$ cat src/rtl/snn_pkg.sv
// Shared types and constants for the SNN digit-classifier sequencer.
package snn_pkg;

  localparam int unsigned IMG_BYTES  = 98;
  localparam int unsigned IMG_PIXELS = 784;
  localparam int unsigned BYTE_CNT_W = 7;

  typedef enum logic [2:0] {
    StIdle,
    StUnpack,
    StWaitByte,
    StStartCore,
    StWaitCore,
    StSend
  } snn_seq_state_t;

endpackage

$ cat src/rtl/snn_rx_timer.sv
// Inter-byte idle counter: clear has priority, expired flags the last allowed cycle.
module snn_rx_timer #(
  parameter int unsigned TIMEOUT_CYC = 1000000
) (
  input  logic clk,
  input  logic rst_n,
  input  logic clr,
  input  logic en,
  output logic expired
);

  localparam int unsigned CntW = (TIMEOUT_CYC > 1) ? $clog2(TIMEOUT_CYC) : 1;

  logic [CntW-1:0] cnt_q;

  always_ff @(posedge clk or negedge rst_n) begin
    if (!rst_n) begin
      cnt_q <= '0;
    end else if (clr) begin
      cnt_q <= '0;
    end else if (en) begin
      cnt_q <= cnt_q + 1'b1;
    end
  end

  assign expired = (cnt_q == CntW'(TIMEOUT_CYC - 1));

endmodule

$ cat src/rtl/snn_seq_ctrl.sv
// Image loader / core launcher / result sender for the SNN classifier.
module snn_seq_ctrl #(
  parameter int unsigned IMG_BYTES   = snn_pkg::IMG_BYTES,
  parameter int unsigned ADDR_W      = 10,
  parameter int unsigned TIMEOUT_CYC = 1000000
) (
  input  logic              clk,
  input  logic              rst_n,
  input  logic              rx_rdy,
  input  logic [7:0]        rx_data,
  input  logic              tx_rdy,
  output logic              tx_start,
  output logic [7:0]        tx_data,
  output logic              core_start,
  input  logic              core_done,
  input  logic [3:0]        core_digit,
  input  logic [ADDR_W-1:0] core_addr,
  output logic [ADDR_W-1:0] ram_addr,
  output logic              ram_data,
  output logic              ram_we,
  output logic [3:0]        digit,
  output logic              busy,
  output logic              err_ovr,
  output logic              err_timeout
);
  import snn_pkg::*;

  localparam logic [BYTE_CNT_W-1:0] LastByte = BYTE_CNT_W'(IMG_BYTES - 1);

  snn_seq_state_t          state_q, state_d;
  logic [BYTE_CNT_W-1:0]   byte_cnt_q, byte_cnt_d;
  logic [2:0]              bit_idx_q, bit_idx_d;
  logic [7:0]              shift_q, shift_d;
  logic [7:0]              hold_q, hold_d;
  logic                    pending_q, pending_d;
  logic [3:0]              digit_q, digit_d;
  logic [7:0]              tx_data_q, tx_data_d;
  logic                    err_ovr_q, err_ovr_d;
  logic                    err_to_q, err_to_d;
  logic                    tmr_clr, tmr_en, tmr_expired;

  snn_rx_timer #(
    .TIMEOUT_CYC(TIMEOUT_CYC)
  ) u_rx_timer (
    .clk    (clk),
    .rst_n  (rst_n),
    .clr    (tmr_clr),
    .en     (tmr_en),
    .expired(tmr_expired)
  );

  always_ff @(posedge clk or negedge rst_n) begin
    if (!rst_n) begin
      state_q    <= StIdle;
      byte_cnt_q <= '0;
      bit_idx_q  <= '0;
      shift_q    <= '0;
      hold_q     <= '0;
      pending_q  <= 1'b0;
      digit_q    <= '0;
      tx_data_q  <= '0;
      err_ovr_q  <= 1'b0;
      err_to_q   <= 1'b0;
    end else begin
      state_q    <= state_d;
      byte_cnt_q <= byte_cnt_d;
      bit_idx_q  <= bit_idx_d;
      shift_q    <= shift_d;
      hold_q     <= hold_d;
      pending_q  <= pending_d;
      digit_q    <= digit_d;
      tx_data_q  <= tx_data_d;
      err_ovr_q  <= err_ovr_d;
      err_to_q   <= err_to_d;
    end
  end

  always_comb begin
    state_d    = state_q;
    byte_cnt_d = byte_cnt_q;
    bit_idx_d  = bit_idx_q;
    shift_d    = shift_q;
    hold_d     = hold_q;
    pending_d  = pending_q;
    digit_d    = digit_q;
    tx_data_d  = tx_data_q;
    err_ovr_d  = err_ovr_q;
    err_to_d   = err_to_q;
    tmr_clr    = 1'b1;
    tmr_en     = 1'b0;

    unique case (state_q)
      StIdle: begin
        if (rx_rdy) begin
          shift_d = rx_data;
          state_d = StUnpack;
        end
      end
      StUnpack: begin
        bit_idx_d = bit_idx_q + 3'd1;
        if (bit_idx_q == 3'd7) begin
          byte_cnt_d = byte_cnt_q + 1'b1;
          if (byte_cnt_q == LastByte) begin
            // Anything beyond the last image byte has nowhere to go.
            state_d   = StStartCore;
            pending_d = 1'b0;
            if (pending_q || rx_rdy) err_ovr_d = 1'b1;
          end else if (pending_q) begin
            shift_d = hold_q;
            if (rx_rdy) hold_d = rx_data;
            else        pending_d = 1'b0;
          end else if (rx_rdy) begin
            // Byte landing on the final bit cycle chains straight into the next unpack.
            shift_d = rx_data;
          end else begin
            state_d = StWaitByte;
          end
        end else if (rx_rdy) begin
          if (pending_q) begin
            err_ovr_d = 1'b1;
          end else begin
            hold_d    = rx_data;
            pending_d = 1'b1;
          end
        end
      end
      StWaitByte: begin
        if (rx_rdy) begin
          shift_d = rx_data;
          state_d = StUnpack;
        end else begin
          tmr_clr = 1'b0;
          tmr_en  = 1'b1;
          if (tmr_expired) begin
            byte_cnt_d = '0;
            bit_idx_d  = '0;
            err_to_d   = 1'b1;
            state_d    = StIdle;
          end
        end
      end
      StStartCore: begin
        byte_cnt_d = '0;
        state_d    = StWaitCore;
        if (rx_rdy) err_ovr_d = 1'b1;
      end
      StWaitCore: begin
        if (rx_rdy) err_ovr_d = 1'b1;
        if (core_done) begin
          digit_d   = core_digit;
          tx_data_d = {4'h0, core_digit};
          state_d   = StSend;
        end
      end
      StSend: begin
        if (rx_rdy) err_ovr_d = 1'b1;
        if (tx_rdy) state_d = StIdle;
      end
      default: state_d = StIdle;
    endcase
  end

  // The core owns the RAM read port while it runs.
  always_comb begin
    ram_addr = ADDR_W'({byte_cnt_q, bit_idx_q});
    if (state_q == StStartCore || state_q == StWaitCore) ram_addr = core_addr;
  end

  assign ram_we      = (state_q == StUnpack);
  assign ram_data    = (state_q == StUnpack) & shift_q[bit_idx_q];
  assign core_start  = (state_q == StStartCore);
  assign tx_start    = (state_q == StSend) & tx_rdy;
  assign tx_data     = tx_data_q;
  assign digit       = digit_q;
  assign busy        = (state_q != StIdle);
  assign err_ovr     = err_ovr_q;
  assign err_timeout = err_to_q;

endmodule

$ cat config.mk
export PLATFORM = asap7
export DESIGN_NAME = snn_seq_ctrl
export DESIGN_NICKNAME = d
export VERILOG_FILES = /design/src/rtl/snn_pkg.sv /design/src/rtl/snn_rx_timer.sv /design/src/rtl/snn_seq_ctrl.sv
export SDC_FILE = /design/constraint.sdc
export NUM_CORES = 1
export LEC_CHECK = 0
export CAP_MARGIN = 30
export CORE_MARGIN = 2
export CORE_UTILIZATION = 34
export CORNER = BC
export CTS_CLUSTER_SIZE = 40
export DETAILED_ROUTE_END_ITERATION = 6
export DONT_BUFFER_PORTS = 1
export GPL_TIMING_DRIVEN = 0
export PLACE_DENSITY = 0.49
export SKIP_LAST_GASP = 1
export SLEW_MARGIN = 20
export SYNTH_ARGS = -nofsm -noshare
export SYNTH_HDL_FRONTEND = slang
export SYNTH_SLANG_ARGS = --single-unit
$ cat constraint.sdc
# times in ps, capacitances in fF
create_clock -name clk -period 250 [get_ports clk]
set_clock_uncertainty 15 [all_clocks]
set_input_delay 50 -clock clk [delete_from_list [all_inputs] [get_ports clk]]
set_output_delay 50 -clock clk [all_outputs]
set_load 2 [all_outputs]
==> results of run 1 <==
cells in the final DEF, fill, tap and decap left out, types with 5 or more instances in the layout:
cell	n
OR3x1	17
DFFASRHQNx1	56
NAND2x1	44
OR2x2	12
BUFx2	44
TIEHIx1	56
OAI21x1	8
AO21x1	38
OA211x2	6
INVx1	35
BUFx4	5
OA21x2	23
BUFx3	26
AND3x1	31
NOR2x1	15
AND2x2	8
BUFx6f	6
synthesized netlist by cell type, drive strengths merged:
library cell,number
DFFASRHQN,56
NAND2,46
AO21,39
INV,39
AND3,34
BUF,26
OA21,23
OR3,18
NOR2,17
OR2,12
AND2,11
OAI21,8
OA211,6
OR4,5
AOI21,4
OAI22,4
XOR2,4
AO221,2
AO22,2
OR5,2
AND4,1
AO211,1
AO32,1
AOI221,1
NOR3,1
TIEHI,1
TIELO,1
worst reg2reg max path, stage delays in order (launching register included):
cell         delay (ps)
DFFASRHQNx1          53
OR5x1                36
BUFx3                18
OR3x1                30
OR3x1                29
OR2x2                21
NAND2x1               8
AND3x1               18
sequential cells by signal (all words and copies together), names as in the netlist:
name,cells
u_rx_timer.cnt_q,20
hold_q,8
shift_q,8
byte_cnt_q,7
digit,4
bit_idx_q,3
state_q,3
err_ovr,1
err_timeout,1
pending_q,1
power by group through the flow:
stage	Combinational, uW	Clock, uW	Sequential, uW
CTS	1130	196	506
detailed placement	963	0	521
global route	1190	205	511
floorplan	877	0	510
finish	1130	189	504
global placement	962	0	521
path summary, 6_finish.rpt:
check                      slack [ps]                              to
max in group asynchronous         151        bit_idx_q[2]$_DFFE_PN0P_
min                                 2           hold_q[2]$_DFFE_PN0P_
max reg2reg                         8  u_rx_timer.cnt_q[10]$_DFF_PN0_
min in group asynchronous           6            digit[1]$_DFFE_PN0P_
max                               -14                     ram_addr[6]
min reg2reg                        31       byte_cnt_q[6]$_DFFE_PN0P_
logic make-up (layout without fill, tap and decap cells):
logic type	count (synthesis)	after routing	share of synthesized area
AOI/OAI and AO/OA	91	91	0.1975
xor gates and xnor gates	4	4	0.01326
buffers and inverters	65	125	0.07688
DFF	56	56	0.4390
other	2	60	0.001809
and+or+nand+nor	147	147	0.2716
stage by stage:
step           TNS (ps)  std cells  utilization
2_1_floorplan    -5.328        423            -
3_3_place_gp     -141.4        509       0.3890
3_5_place_dp     -138.6        509       0.3890
4_1_cts          -139.3        558       0.4282
5_1_grt          -207.2        569       0.4381
6_report         -126.1        569       0.4381
what timing repair did:
| item | CTS | global route |
|---|---|---|
| hold endpoints to repair | 70 | 14 |
| setup buffers | 21 | 3 |
| pin swaps | 8 | 1 |
| hold buffers | 19 | 8 |
| gates resized for setup | 35 | 3 |
| cloned | 2 | 0 |
| endpoints found under the setup margin | 30 | 16 |
final cells by class:
| cell class | count | area, sq um |
|---|---|---|
| fill | 731 | 77.14 |
| multi-input combinational | 242 | 23.97 |
| sequential | 56 | 21.23 |
| timing repair buffer | 55 | 4.957 |
| tie | 60 | 2.624 |
| tap | 86 | 2.508 |
| buffer | 24 | 2.158 |
| inverter | 39 | 1.852 |
| clock buffer | 7 | 0.8602 |
per-layer routing:
layer  part of all wire  track usage  up-vias
M7                    0            0        -
M6                    0            0        0
M5                0.019      0.01138        0
M4                 0.11      0.02109       16
M3                 0.43      0.09056      162
M2                 0.44       0.1251     1984
M1                    -            -     1385
==> impl_results.html, run 1 <==
<table>
<tr><th>Metric</th><th>Value</th></tr>
<tr><th colspan="2">Drt</th></tr>
<tr><td>WL per Instance</td><td>1.863 microns</td></tr>
<tr><td>Detailed-routed wire length on M4</td><td>115 microns</td></tr>
<tr><td>M2 WL</td><td>470 microns</td></tr>
<tr><td>Routed length on M3</td><td>453 microns</td></tr>
<tr><td>Antenna viol nets, final</td><td>0</td></tr>
<tr><td>Total iterations of the first detailed-routing run</td><td>2</td></tr>
<tr><td>Total detailed-routing wirelength</td><td>1.060 mm</td></tr>
<tr><td>DRC viols</td><td>0</td></tr>
<tr><td>Number of DRC markers in iteration 0</td><td>37</td></tr>
<tr><td>Detailed-route vias per instance</td><td>6.234</td></tr>
<tr><td>Vias</td><td>3547</td></tr>
<tr><th colspan="2">Setup path</th></tr>
<tr><td>CP endpoint kind</td><td>output pin</td></tr>
<tr><td>Cell with the biggest individual delay on the critical path</td><td>DFFASRHQNx1</td></tr>
<tr><td>Top Family by Delay on Critical Path</td><td>flip-flops</td></tr>
<tr><td>Beginning of the critical path</td><td>state_q[0]$_DFFE_PN0P_</td></tr>
<tr><td>Buf/Inv on CP</td><td>3</td></tr>
<tr><td>Source of the worst register-to-register timing path</td><td>u_rx_timer.cnt_q[0]$_DFF_PN0_</td></tr>
<tr><td>Highest net fanout along the worst path</td><td>5</td></tr>
<tr><td>Critical Path, Cell by Cell</td><td>BUFx6f, INVx6, AND3x4, AO21x2, BUFx6f, NOR2x1, AO21x1</td></tr>
<tr><td>Kind of start point of the critical path</td><td>register</td></tr>
<tr><td>Data required time of the critical path</td><td>185 ps</td></tr>
<tr><td>Kind of critical path</td><td>reg -&gt; out</td></tr>
<tr><td>Arr. time, crit path</td><td>199 ps</td></tr>
<tr><td>Number of logic stages on the critical path including buffering</td><td>7</td></tr>
<tr><td>Largest stage delay, worst path</td><td>45 ps</td></tr>
<tr><td>Number of cells traversed by the worst register-to-register path</td><td>7</td></tr>
<tr><td>Critical Path Most Common Cell</td><td>BUFx6f</td></tr>
<tr><th colspan="2">Power</th></tr>
<tr><td>Static leakage</td><td>0.03203 uW</td></tr>
<tr><td>Relative contribution of combinational cells to total power</td><td>0.621</td></tr>
<tr><td>P per Cell Area</td><td>30330 nW/um^2</td></tr>
<tr><td>Internal Dissipation</td><td>1075 uW</td></tr>
<tr><td>Power dissipated by switching net loads</td><td>749.7 uW</td></tr>
<tr><td>Flop pwr share</td><td>0.276</td></tr>
<tr><td>Maximum resistive drop on vdd</td><td>5445 uV</td></tr>
<tr><td>Total power</td><td>1825 uW</td></tr>
<tr><td>Proportion of total power due to net switching</td><td>0.4108</td></tr>
<tr><td>Clock network fraction of design power</td><td>0.103</td></tr>
<tr><th colspan="2">Yosys</th></tr>
<tr><td>Number of synthesized register bits</td><td>56</td></tr>
<tr><td>Post-Synthesis Cell Area</td><td>48.36 sq um</td></tr>
<tr><td>Seq/Total Area, Yosys</td><td>0.4390</td></tr>
<tr><td>Synth unique cells</td><td>30</td></tr>
<tr><td>Cell types occupying the most area after synthesis</td><td>DFFASRHQNx1 44%, NAND2x1 8.3%, AO21x1 7.1%, AND3x1 6.2%, OA21x2 4.9%</td></tr>
<tr><td>Top-area cell type share of the netlist area</td><td>0.4390</td></tr>
<tr><td>Total number of yosys warnings</td><td>1</td></tr>
<tr><td>Cell type with the highest aggregate area in the netlist</td><td>DFFASRHQNx1</td></tr>
<tr><td>Avg Synthesized Cell Area</td><td>0.1325 sq um</td></tr>
<tr><td>Gate count of the mapped netlist</td><td>365</td></tr>
<tr><th colspan="2">Outcome</th></tr>
<tr><td>Violated checks</td><td>setup timing</td></tr>
<tr><td>Run status</td><td>complete, but fails checks</td></tr>
<tr><th colspan="2">Min path</th></tr>
<tr><td>Min-Delay Path Class</td><td>in -&gt; reg</td></tr>
<tr><td>Startpoint of the worst hold path</td><td>rx_data[2]</td></tr>
<tr><td>Depth of the worst hold-timing path</td><td>2</td></tr>
<tr><th colspan="2">Clock tree</th></tr>
<tr><td>Longest Clk Path Bufs</td><td>2</td></tr>
<tr><td>Clock transition at path regs</td><td>22 ps</td></tr>
<tr><td>Clock latency at the later pin of the worst-skew pair</td><td>45 ps</td></tr>
<tr><td>Number of levels in the clock H-tree</td><td>2</td></tr>
<tr><td>Root buf cell</td><td>BUFx4</td></tr>
<tr><td>CTS tree</td><td>done</td></tr>
<tr><td>Number of clock buffers inserted by TritonCTS</td><td>5</td></tr>
<tr><td>Clock sinks</td><td>56</td></tr>
<tr><th colspan="2">Timing</th></tr>
<tr><td>Max_slew headroom</td><td>0.8176</td></tr>
<tr><td>Minimum period implied by the final worst setup slack</td><td>263.7 ps</td></tr>
<tr><td>Finish-stage setup viols</td><td>11</td></tr>
<tr><td>Fin. max-slew vios</td><td>0</td></tr>
<tr><td>Final hold violation count</td><td>0</td></tr>
<tr><td>Final setup slack of the worst path</td><td>-13.65 ps</td></tr>
<tr><td>Share of the cycle needed by the critical path after routing</td><td>1.055</td></tr>
<tr><td>Peak clock frequency supported by timing</td><td>3793 MHz</td></tr>
<tr><td>Setup repair after global routing missed its margin</td><td>true</td></tr>
<tr><td>Worst-case hold slack</td><td>1.855 ps</td></tr>
<tr><td>Tightest Pin Transition</td><td>58.38 ps</td></tr>
<tr><th colspan="2">Die</th></tr>
<tr><td>Standard-cell rows</td><td>43</td></tr>
<tr><td>Boundary Pins</td><td>56</td></tr>
<tr><td>Horizontal extent of the die</td><td>15.93 microns</td></tr>
<tr><td>Core ar.</td><td>137.3 sq um</td></tr>
<tr><td>Chip height</td><td>15.93 microns</td></tr>
<tr><td>Die Area</td><td>253.6 sq um</td></tr>
<tr><td>Starting density of the core</td><td>0.3522</td></tr>
<tr><th colspan="2">Placement</th></tr>
<tr><td>Placement Setup Slack</td><td>-16.85 ps</td></tr>
<tr><td>Routability congestion estimate from global placement</td><td>0.5384</td></tr>
<tr><td>Port bufs</td><td>0</td></tr>
<tr><td>Area after detailed placement</td><td>53.41 sq um</td></tr>
<tr><td>Detailed placer's ending HPWL</td><td>732.4 microns</td></tr>
<tr><th colspan="2">Global routing</th></tr>
<tr><td>GRT Total Usage</td><td>0.05058</td></tr>
<tr><td>First-pass GRT wire length</td><td>1.625 mm</td></tr>
<tr><td>Total global routing overflow</td><td>0</td></tr>
<tr><td>Pin count of the biggest net entering global routing</td><td>57</td></tr>
<tr><td>Via count of the first global-routing pass</td><td>3123</td></tr>
<tr><th colspan="2">Cells and area</th></tr>
<tr><td>Layout Cell Area excl Fill</td><td>60.16 sq um</td></tr>
<tr><td>Net count, final</td><td>510</td></tr>
<tr><td>Antenna Cells</td><td>0</td></tr>
<tr><td>Layout area overhead</td><td>24.39%</td></tr>
<tr><td>Fraction of final layout cells sized beyond drive strength 1</td><td>0.3251</td></tr>
<tr><th colspan="2">Run</th></tr>
<tr><td>Number of violations of the max-capacitance limit</td><td>0</td></tr>
</table>
(Power assumes the default switching activity.)
==> inputs of run 2 (changes only) <==
- BUFFER_PORTS_ARGS: unset -> -buffer_cell BUFx2_ASAP7_75t_R
- DONT_BUFFER_PORTS: 1 -> unset
- PLACE_DENSITY: 0.49 -> 0.53
- SYNTH_HIERARCHICAL: unset -> 1
- SYNTH_MINIMUM_KEEP_SIZE: unset -> 0
==> impl_results.html, run 2 <==
<table>
<tr><th>Metric</th><th>Value</th></tr>
<tr><th colspan="2">Setup path</th></tr>
<tr><td>Endpoint of the worst-slack reg-to-reg timing path</td><td>byte_cnt_q[4]$_DFFE_PN0P_</td></tr>
<tr><td>Source of the worst register-to-register timing path</td><td>u_rx_timer/cnt_q[4]$_DFFE_PN0P_</td></tr>
<tr><td>Kind of critical path</td><td>reg -&gt; out</td></tr>
<tr><td>CP endpoint kind</td><td>output pin</td></tr>
<tr><td>Arr. time, crit path</td><td>217 ps (+19 ps)</td></tr>
<tr><td>Number of cells traversed by the worst register-to-register path</td><td>10 (+3)</td></tr>
<tr><td>Data required time of the critical path</td><td>185 ps (about the same)</td></tr>
<tr><td>Reg-to-reg setup timing slack</td><td>-31 ps (-40 ps)</td></tr>
<tr><td>Highest net fanout along the worst path</td><td>8 (+3)</td></tr>
<tr><td>Kind of start point of the critical path</td><td>register</td></tr>
<tr><th colspan="2">Clock tree</th></tr>
<tr><td>Root buf cell</td><td>BUFx4</td></tr>
<tr><td>Clock latency at the later pin of the worst-skew pair</td><td>46 ps (about the same)</td></tr>
<tr><td>CTS tree</td><td>done</td></tr>
<tr><td>Clock transition at path regs</td><td>23 ps (about the same)</td></tr>
<tr><td>Number of clock buffers inserted by TritonCTS</td><td>5 (unchanged)</td></tr>
<tr><td>Clock sinks</td><td>56 (unchanged)</td></tr>
<tr><td>Number of levels in the clock H-tree</td><td>2 (unchanged)</td></tr>
<tr><td>Longest Clk Path Bufs</td><td>2 (unchanged)</td></tr>
<tr><th colspan="2">Cells and area</th></tr>
<tr><td>Register containing the most flip-flops in the final layout</td><td>u_rx_timer/cnt_q</td></tr>
<tr><td>Layout area overhead</td><td>33.28%</td></tr>
<tr><td>Flip-flop count of the largest register after layout</td><td>20 (unchanged)</td></tr>
<tr><td>Commonest cells after routing, fill and taps aside</td><td>63 x BUFx2, 56 x DFFASRHQNx1, 56 x TIEHIx1, 55 x BUFx3, 29 x OR3x1</td></tr>
<tr><td>Filler cells</td><td>817 (+12%)</td></tr>
<tr><td>Antenna Cells</td><td>0 (unchanged)</td></tr>
<tr><td>Fraction of final layout cells sized beyond drive strength 1</td><td>0.4381 (+0.1130)</td></tr>
<tr><td>Most common cell after layout, fill and taps aside</td><td>BUFx2</td></tr>
<tr><td>Final core occ</td><td>0.4728 (+0.03470)</td></tr>
<tr><td>Net count, final</td><td>583 (+14%)</td></tr>
<tr><td>Largest registers</td><td>u_rx_timer/cnt_q: 20 flops, hold_q: 8 flops, shift_q: 8 flops</td></tr>
<tr><th colspan="2">Yosys</th></tr>
<tr><td>Avg Synthesized Cell Area</td><td>0.1350 sq um (+1.9%)</td></tr>
<tr><td>Total number of yosys warnings</td><td>33 (+32)</td></tr>
<tr><td>Seq/Total Area, Yosys</td><td>0.4127 (-0.02625)</td></tr>
<tr><td>Number of synthesized register bits</td><td>56 (unchanged)</td></tr>
<tr><td>Cell types occupying the most area after synthesis</td><td>DFFASRHQNx1 41%, OA21x2 5.0%, OR3x1 4.9%, NOR2x1 4.8%, AND3x1 4.4%</td></tr>
<tr><td>Synth unique cells</td><td>39 (+30%)</td></tr>
<tr><td>Most frequent cell after synthesis</td><td>DFFASRHQNx1</td></tr>
<tr><td>Cell type with the highest aggregate area in the netlist</td><td>DFFASRHQNx1</td></tr>
<tr><td>Post-Synthesis Cell Area</td><td>51.44 sq um (+6.4%)</td></tr>
<tr><td>Top-area cell type share of the netlist area</td><td>0.4127 (-0.02625)</td></tr>
<tr><td>Ys async rst share</td><td>1.000 (unchanged)</td></tr>
<tr><td>Leading register cell type out of synthesis</td><td>DFFASRHQNx1</td></tr>
<tr><td>Gate count of the mapped netlist</td><td>381 (+4.4%)</td></tr>
<tr><td>Most used standard cells in the synthesized netlist</td><td>56 x DFFASRHQNx1, 34 x INVx1, 29 x OR3x1, 28 x NOR2x1, 26 x AND3x1</td></tr>
<tr><th colspan="2">Timing</th></tr>
<tr><td>Final setup slack of the worst path</td><td>-32.26 ps (-18.61 ps)</td></tr>
<tr><td>Fin. max-slew vios</td><td>0 (unchanged)</td></tr>
<tr><td>Tightest Pin Transition</td><td>186.5 ps (+128.1 ps)</td></tr>
<tr><td>Setup repair after global routing missed its margin</td><td>true</td></tr>
<tr><td>Max_slew headroom</td><td>0.4171 (-0.4005)</td></tr>
<tr><td>Finish-stage setup viols</td><td>25 (+14)</td></tr>
<tr><td>Share of the cycle needed by the critical path after routing</td><td>1.129 (+0.07442)</td></tr>
<tr><td>Final TNS setup</td><td>-584.7 ps (-458.7 ps)</td></tr>
<tr><td>Final hold violation count</td><td>0 (unchanged)</td></tr>
<tr><td>Minimum period implied by the final worst setup slack</td><td>282.3 ps (+18.61 ps)</td></tr>
<tr><td>Peak clock frequency supported by timing</td><td>3543 MHz (-6.6%)</td></tr>
<tr><th colspan="2">Drt</th></tr>
<tr><td>Antenna viol nets, final</td><td>0 (unchanged)</td></tr>
<tr><td>Number of DRC markers in iteration 0</td><td>65 (+76%)</td></tr>
<tr><td>DRC viols</td><td>0 (unchanged)</td></tr>
<tr><td>Total detailed-routing wirelength</td><td>1.159 mm (+9.3%)</td></tr>
<tr><td>WL per Instance</td><td>1.797 microns (-3.5%)</td></tr>
<tr><td>Vias</td><td>4051 (+14%)</td></tr>
<tr><td>Total iterations of the first detailed-routing run</td><td>2 (unchanged)</td></tr>
<tr><td>Detailed-route vias per instance</td><td>6.281 (+0.75%)</td></tr>
<tr><th colspan="2">Outcome</th></tr>
<tr><td>Run status</td><td>complete, but fails checks</td></tr>
<tr><td>Violated checks</td><td>setup timing</td></tr>
<tr><th colspan="2">Power</th></tr>
<tr><td>Static leakage</td><td>0.03955 uW (+23%)</td></tr>
<tr><td>P per Cell Area</td><td>29260 nW/um^2 (-3.5%)</td></tr>
<tr><td>Maximum resistive drop on vdd</td><td>6459 uV (+19%)</td></tr>
<tr><th colspan="2">Placement</th></tr>
<tr><td>Routability congestion estimate from global placement</td><td>0.5405 (+0.39%)</td></tr>
<tr><td>Detailed placer's ending HPWL</td><td>795.1 microns (+8.6%)</td></tr>
<tr><td>Port bufs</td><td>51 (+51)</td></tr>
<tr><th colspan="2">Min path</th></tr>
<tr><td>Min-Delay Path Class</td><td>in -&gt; reg</td></tr>
<tr><td>Depth of the worst hold-timing path</td><td>2 (unchanged)</td></tr>
<tr><td>Hold path endpoint</td><td>hold_q[1]$_DFFE_PN0P_</td></tr>
<tr><td>Startpoint of the worst hold path</td><td>rx_data[1]</td></tr>
<tr><th colspan="2">Global routing</th></tr>
<tr><td>Via count of the first global-routing pass</td><td>3684 (+18%)</td></tr>
<tr><td>GRT Total Usage</td><td>0.05167 (+0.001095)</td></tr>
<tr><td>Pin count of the biggest net entering global routing</td><td>57 (unchanged)</td></tr>
<tr><td>First-pass GRT wire length</td><td>1.805 mm (+11%)</td></tr>
<tr><td>Total global routing overflow</td><td>0 (unchanged)</td></tr>
<tr><th colspan="2">Die</th></tr>
<tr><td>Core ar.</td><td>145.0 sq um (+5.6%)</td></tr>
<tr><td>Starting density of the core</td><td>0.3548 (+0.002548)</td></tr>
<tr><td>Chip height</td><td>16.30 microns (+2.3%)</td></tr>
<tr><td>Die Area</td><td>265.7 sq um (+4.7%)</td></tr>
<tr><td>Boundary Pins</td><td>56 (unchanged)</td></tr>
<tr><td>Standard-cell rows</td><td>44 (+2.3%)</td></tr>
<tr><td>Horizontal extent of the die</td><td>16.30 microns (+2.3%)</td></tr>
<tr><th colspan="2">Run</th></tr>
<tr><td>Number of violations of the max-capacitance limit</td><td>0 (unchanged)</td></tr>
</table>
## run 2: cell type report
type                    instances  area, sq um  area share
repair buffers                114        9.914      0.1446
well taps                      88        2.566     0.03743
clock inverters                 2       0.1750    0.002552
flip-flops and latches         56        21.23      0.3097
clock buffers                   6       0.6853    0.009996
inverters                      36        1.823     0.02658
plain buffers                  29        3.281     0.04785
multi-input cells             254        26.26      0.3830
tie cells                      60        2.624     0.03828
## run 2: worst max path at each step
| stage | start | end | cells after the start |
|---|---|---|---|
| floorplan | u_rx_timer/cnt_q[0]$_DFFE_PN0P_ | byte_cnt_q[4]$_DFFE_PN0P_ | 11 |
| global placement | u_rx_timer/cnt_q[0]$_DFFE_PN0P_ | byte_cnt_q[4]$_DFFE_PN0P_ | 11 |
| detailed placement | u_rx_timer/cnt_q[0]$_DFFE_PN0P_ | byte_cnt_q[4]$_DFFE_PN0P_ | 11 |
| CTS | u_rx_timer/cnt_q[3]$_DFFE_PN0P_ | byte_cnt_q[4]$_DFFE_PN0P_ | 11 |
| global route | u_rx_timer/cnt_q[4]$_DFFE_PN0P_ | byte_cnt_q[4]$_DFFE_PN0P_ | 10 |
| finish | state_q[2]$_DFFE_PN0P_ | ram_addr[6] | 8 |
## run 2: metrics by stage
| stage | instances | worst slack, ps | hold WS [ps] | power [uW] | cell area (sq um) |
|---|---|---|---|---|---|
| final | 645 | -32.26 | 2.951 | 2006 | 68.56 |
| after global routing | 645 | -39.18 | 0.1284 | 2081 | 68.56 |
| after CTS | 630 | -34.23 | 0.5647 | 1953 | 66.76 |
| after detailed placement | 577 | -62.82 | 31.12 | 1556 | 60.38 |
| after global placement | 577 | -61.18 | 30.39 | 1550 | 60.38 |
| after floorplan | 438 | -46.91 | 18.10 | 1366 | 54.09 |
## run 2: repair_timing
action,in CTS,in global routing
setup buffers,37,14
gates resized for setup,51,17
endpoints found under the hold margin,4,5
pin swaps,16,12
endpoints found under the setup margin,35,46
hold buffers,4,5
cloned,4,1
## run 2: where the power goes
| group | internal, uW | switching [uW] | total, uW |
|---|---|---|---|
| Sequential | 413 | 76.7 | 490 |
| Clock | 72.1 | 115 | 187 |
| Combinational | 728 | 601 | 1330 |
| Total | 1210 | 792 | 2010 |
## run 2: worst max-delay path, cell delays in order (launching register included)
cell,delay (ps)
DFFASRHQNx1,45
BUFx6f,17
INVx3,10
AND3x1,18
OR2x2,21
BUFx6f,19
NOR2x1,8
AO21x1,17
BUFx3,14
## run 2: logic make-up (layout without fill, tap and decap cells)
logic type / count (synthesis) / after routing / synth area share
AND/OR/NAND/NOR: 173 / 173 / 0.3166
flip-flops: 56 / 56 / 0.4127
other: 3 / 60 / 0.002551
XOR/XNOR: 7 / 7 / 0.02183
AO/OA/AOI/OAI: 74 / 74 / 0.1548
buffers and inverters: 68 / 187 / 0.09155
## run 2: metal layers
layer,share of wire,global-route usage,routed length [microns]
M5,0.034,0.01419,39
M7,0,0,0
M4,0.067,0.01538,78
M6,0,0,0
M3,0.49,0.1045,569
M2,0.41,0.1165,471
==> inputs of run 3 (changes only) <==
- PLACE_DENSITY: 0.53 -> 0.51
- clock period: 250 -> 320 ps (I/O delays scaled with it)
==> impl_results.html, run 3 (synthesized netlist as in run 2, its figures left out) <==
<table>
<tr><th>Metric</th><th>Value</th></tr>
<tr><th colspan="2">Outcome</th></tr>
<tr><td>Run status</td><td>finished clean</td></tr>
<tr><th colspan="2">Global routing</th></tr>
<tr><td>Via count of the first global-routing pass</td><td>3557 (-3.4%)</td></tr>
<tr><td>Most Used Layer, Global Route</td><td>M2</td></tr>
<tr><td>M4 track demand over resource</td><td>0.01671 (+0.001331)</td></tr>
<tr><td>Total global routing overflow</td><td>0 (unchanged)</td></tr>
<tr><td>First-pass GRT wire length</td><td>1.782 mm (-1.3%)</td></tr>
<tr><td>Pin count of the biggest net entering global routing</td><td>57 (unchanged)</td></tr>
<tr><td>GRT Total Usage</td><td>0.05108 (-0.0005913)</td></tr>
<tr><td>M3 usage</td><td>0.09351 (-0.01099)</td></tr>
<tr><td>M2 capacity usage during global routing</td><td>0.1235 (+0.007005)</td></tr>
<tr><th colspan="2">Power</th></tr>
<tr><td>Static leakage</td><td>0.03189 uW (-19%)</td></tr>
<tr><td>P per Cell Area</td><td>21970 nW/um^2 (-25%)</td></tr>
<tr><td>Total power</td><td>1351 uW (-33%)</td></tr>
<tr><td>Maximum resistive drop on vdd</td><td>3618 uV (-44%)</td></tr>
<tr><th colspan="2">Placement</th></tr>
<tr><td>Routability congestion estimate from global placement</td><td>0.5236 (-3.1%)</td></tr>
<tr><td>Detailed placer's ending HPWL</td><td>796.4 microns (+0.16%)</td></tr>
<tr><td>Placement Setup Slack</td><td>3.574 ps (+66.40 ps)</td></tr>
<tr><td>Cells after DPL</td><td>577 (unchanged)</td></tr>
<tr><td>Area after detailed placement</td><td>60.22 sq um (-0.27%)</td></tr>
<tr><td>Port bufs</td><td>51 (unchanged)</td></tr>
<tr><th colspan="2">Clock tree</th></tr>
<tr><td>CTS tree</td><td>done</td></tr>
<tr><td>Number of levels in the clock H-tree</td><td>2 (unchanged)</td></tr>
<tr><td>Clock latency at the later pin of the worst-skew pair</td><td>46 ps (about the same)</td></tr>
<tr><td>Number of clock buffers inserted by TritonCTS</td><td>5 (unchanged)</td></tr>
<tr><td>Longest Clk Path Bufs</td><td>2 (unchanged)</td></tr>
<tr><td>Root buf cell</td><td>BUFx4</td></tr>
<tr><td>Clock sinks</td><td>56 (unchanged)</td></tr>
<tr><td>Clock transition at path regs</td><td>23 ps (about the same)</td></tr>
<tr><th colspan="2">Timing</th></tr>
<tr><td>Finish-stage setup viols</td><td>0 (-100%)</td></tr>
<tr><td>Minimum period implied by the final worst setup slack</td><td>313.0 ps</td></tr>
<tr><td>Final setup slack of the worst path</td><td>7.038 ps (+39.30 ps)</td></tr>
<tr><td>Share of the cycle needed by the critical path after routing</td><td>0.9780</td></tr>
<tr><td>Max_slew headroom</td><td>0.3985 (-0.01864)</td></tr>
<tr><td>Setup repair after global routing missed its margin</td><td>true</td></tr>
<tr><td>Tightest Pin Transition</td><td>192.5 ps (+5.965 ps)</td></tr>
<tr><td>Fin. max-slew vios</td><td>0 (unchanged)</td></tr>
<tr><td>Final hold violation count</td><td>0 (unchanged)</td></tr>
<tr><td>Peak clock frequency supported by timing</td><td>3195 MHz</td></tr>
<tr><th colspan="2">Cells and area</th></tr>
<tr><td>Filler cells</td><td>770 (-5.8%)</td></tr>
<tr><td>Flip-flop count of the largest register after layout</td><td>20 (unchanged)</td></tr>
<tr><td>Multi-input gate area in the final layout</td><td>25.54 sq um (-2.7%)</td></tr>
<tr><td>Finished Layout Cells</td><td>586 (-9.1%)</td></tr>
<tr><td>Antenna Cells</td><td>0 (unchanged)</td></tr>
<tr><td>Final core occ</td><td>0.4242 (-0.04867)</td></tr>
<tr><td>Fraction of final layout cells sized beyond drive strength 1</td><td>0.3414 (-0.09670)</td></tr>
<tr><td>Largest registers</td><td>u_rx_timer/cnt_q: 20 flops, hold_q: 8 flops, shift_q: 8 flops</td></tr>
<tr><td>Net count, final</td><td>524 (-10%)</td></tr>
<tr><td>Most common cell after layout, fill and taps aside</td><td>BUFx2</td></tr>
<tr><td>Layout area overhead</td><td>19.56%</td></tr>
<tr><td>Commonest cells after routing, fill and taps aside</td><td>66 x BUFx2, 56 x DFFASRHQNx1, 56 x TIEHIx1, 32 x INVx1, 29 x OR3x1</td></tr>
<tr><td>Layout Cell Area excl Fill</td><td>61.50 sq um (-10%)</td></tr>
<tr><td>Register containing the most flip-flops in the final layout</td><td>u_rx_timer/cnt_q</td></tr>
<tr><td>Sequential Area</td><td>21.23 sq um (unchanged)</td></tr>
<tr><th colspan="2">Drt</th></tr>
<tr><td>Antenna viol nets, final</td><td>0 (unchanged)</td></tr>
<tr><td>Number of DRC markers in iteration 0</td><td>136 (+110%)</td></tr>
<tr><td>Detailed-route vias per instance</td><td>6.432 (+2.4%)</td></tr>
<tr><td>Total detailed-routing wirelength</td><td>1.098 mm (-5.3%)</td></tr>
<tr><td>DRC viols</td><td>0 (unchanged)</td></tr>
<tr><td>WL per Instance</td><td>1.874 microns (+4.3%)</td></tr>
<tr><td>Total iterations of the first detailed-routing run</td><td>3 (+1)</td></tr>
<tr><td>Vias</td><td>3769 (-7.0%)</td></tr>
<tr><th colspan="2">Min path</th></tr>
<tr><td>Min-Delay Path Class</td><td>in -&gt; reg</td></tr>
<tr><th colspan="2">Setup path</th></tr>
<tr><td>CP endpoint kind</td><td>register</td></tr>
<tr><td>Arr. time, crit path</td><td>332 ps (+114 ps)</td></tr>
<tr><td>Data required time of the critical path</td><td>339 ps (+154 ps)</td></tr>
<tr><td>Reg-to-reg setup timing slack</td><td>7 ps (+38 ps)</td></tr>
<tr><td>Kind of critical path</td><td>reg -&gt; reg</td></tr>
<tr><td>Kind of start point of the critical path</td><td>register</td></tr>
<tr><td>Highest net fanout along the worst path</td><td>10 (+2)</td></tr>
<tr><th colspan="2">Die</th></tr>
<tr><td>Chip height</td><td>16.30 microns (unchanged)</td></tr>
<tr><td>Die Area</td><td>265.7 sq um (unchanged)</td></tr>
<tr><td>Starting density of the core</td><td>0.3548 (unchanged)</td></tr>
<tr><td>Core ar.</td><td>145.0 sq um (unchanged)</td></tr>
<tr><td>Horizontal extent of the die</td><td>16.30 microns (unchanged)</td></tr>
<tr><td>Boundary Pins</td><td>56 (unchanged)</td></tr>
<tr><td>Standard-cell rows</td><td>44 (unchanged)</td></tr>
<tr><th colspan="2">Run</th></tr>
<tr><td>Number of violations of the max-capacitance limit</td><td>0 (unchanged)</td></tr>
</table>
[run 3: changes by cell type in the layout (fill, tap and decap cells not counted), moves of 2 or more]
cell	previous run	this run
NOR2x1	21	28
INVx1	28	32
INVx3	4	1
BUFx6f	20	6
BUFx2	63	66
NAND2x2	3	1
NAND2x1	23	25
BUFx3	55	9
NOR2x2	8	1
[run 3: per-stage QoR]
| stage | hold WS, ps | TNS [ps] |
|---|---|---|
| after global placement | 31.48 | 0 |
| after CTS | 11.39 | 0 |
| after global routing | 10.46 | -1.047 |
| after detailed placement | 32.09 | 0 |
| after floorplan | 28.45 | 0 |
| final | 13.51 | 0 |
[run 3: routing by layer]
| metal | up-vias | wire, microns |
|---|---|---|
| M4 | 29 | 82 |
| M7 | - | 0 |
| M1 | 1475 | - |
| M6 | 0 | 0 |
| M5 | 0 | 39 |
| M3 | 152 | 496 |
| M2 | 2113 | 479 |
[run 3: path summary, 6_finish.rpt]
path / end / cells past startpoint / from
setup reg to reg: byte_cnt_q[4]$_DFFE_PN0P_ / 11 / u_rx_timer/cnt_q[0]$_DFFE_PN0P_
max in group asynchronous: byte_cnt_q[6]$_DFFE_PN0P_ / 1 / rst_n
hold / removal: digit[2]$_DFFE_PN0P_ / 2 / core_digit[2]
min in group asynchronous: u_rx_timer/cnt_q[2]$_DFFE_PN0P_ / 1 / rst_n
setup / recovery: byte_cnt_q[4]$_DFFE_PN0P_ / 11 / u_rx_timer/cnt_q[0]$_DFFE_PN0P_
hold reg to reg: byte_cnt_q[4]$_DFFE_PN0P_ / 1 / byte_cnt_q[4]$_DFFE_PN0P_
[run 3: final cells by class]
class                           count  share of cell area
Multi-Input combinational cell    254              0.4154
Clock buffer                        7             0.01399
Buffer                             32             0.05145
Inverter                           36             0.02655
Clock inverter                      1            0.001185
Sequential cell                    56              0.3452
Timing Repair Buffer               52             0.06188
Tap cell                           88             0.04173
Tie cell                           60             0.04267
[run 3: timing repair]
item,in CTS,in global routing
setup buffers,0,1
hold buffers,0,0
resized for setup,0,5
endpoints found under the setup margin,0,15
[run 3: power by group]
group | internal, uW | switching [uW] | total [uW]
combinational | 405 | 412 | 817
sequential | 323 | 56.7 | 379
clock | 67.7 | 87.2 | 155
[run 3: critical path: stages (launching register included)]
cell and delay [ps]:
DFFASRHQNx1 56, OR5x1 32, BUFx3 19, INVx1 7, AND5x1 31, AND5x2 33
INVx1 9, OA31x2 20, OR3x1 21, BUFx3 20, OR3x1 24, AOI21x1 9
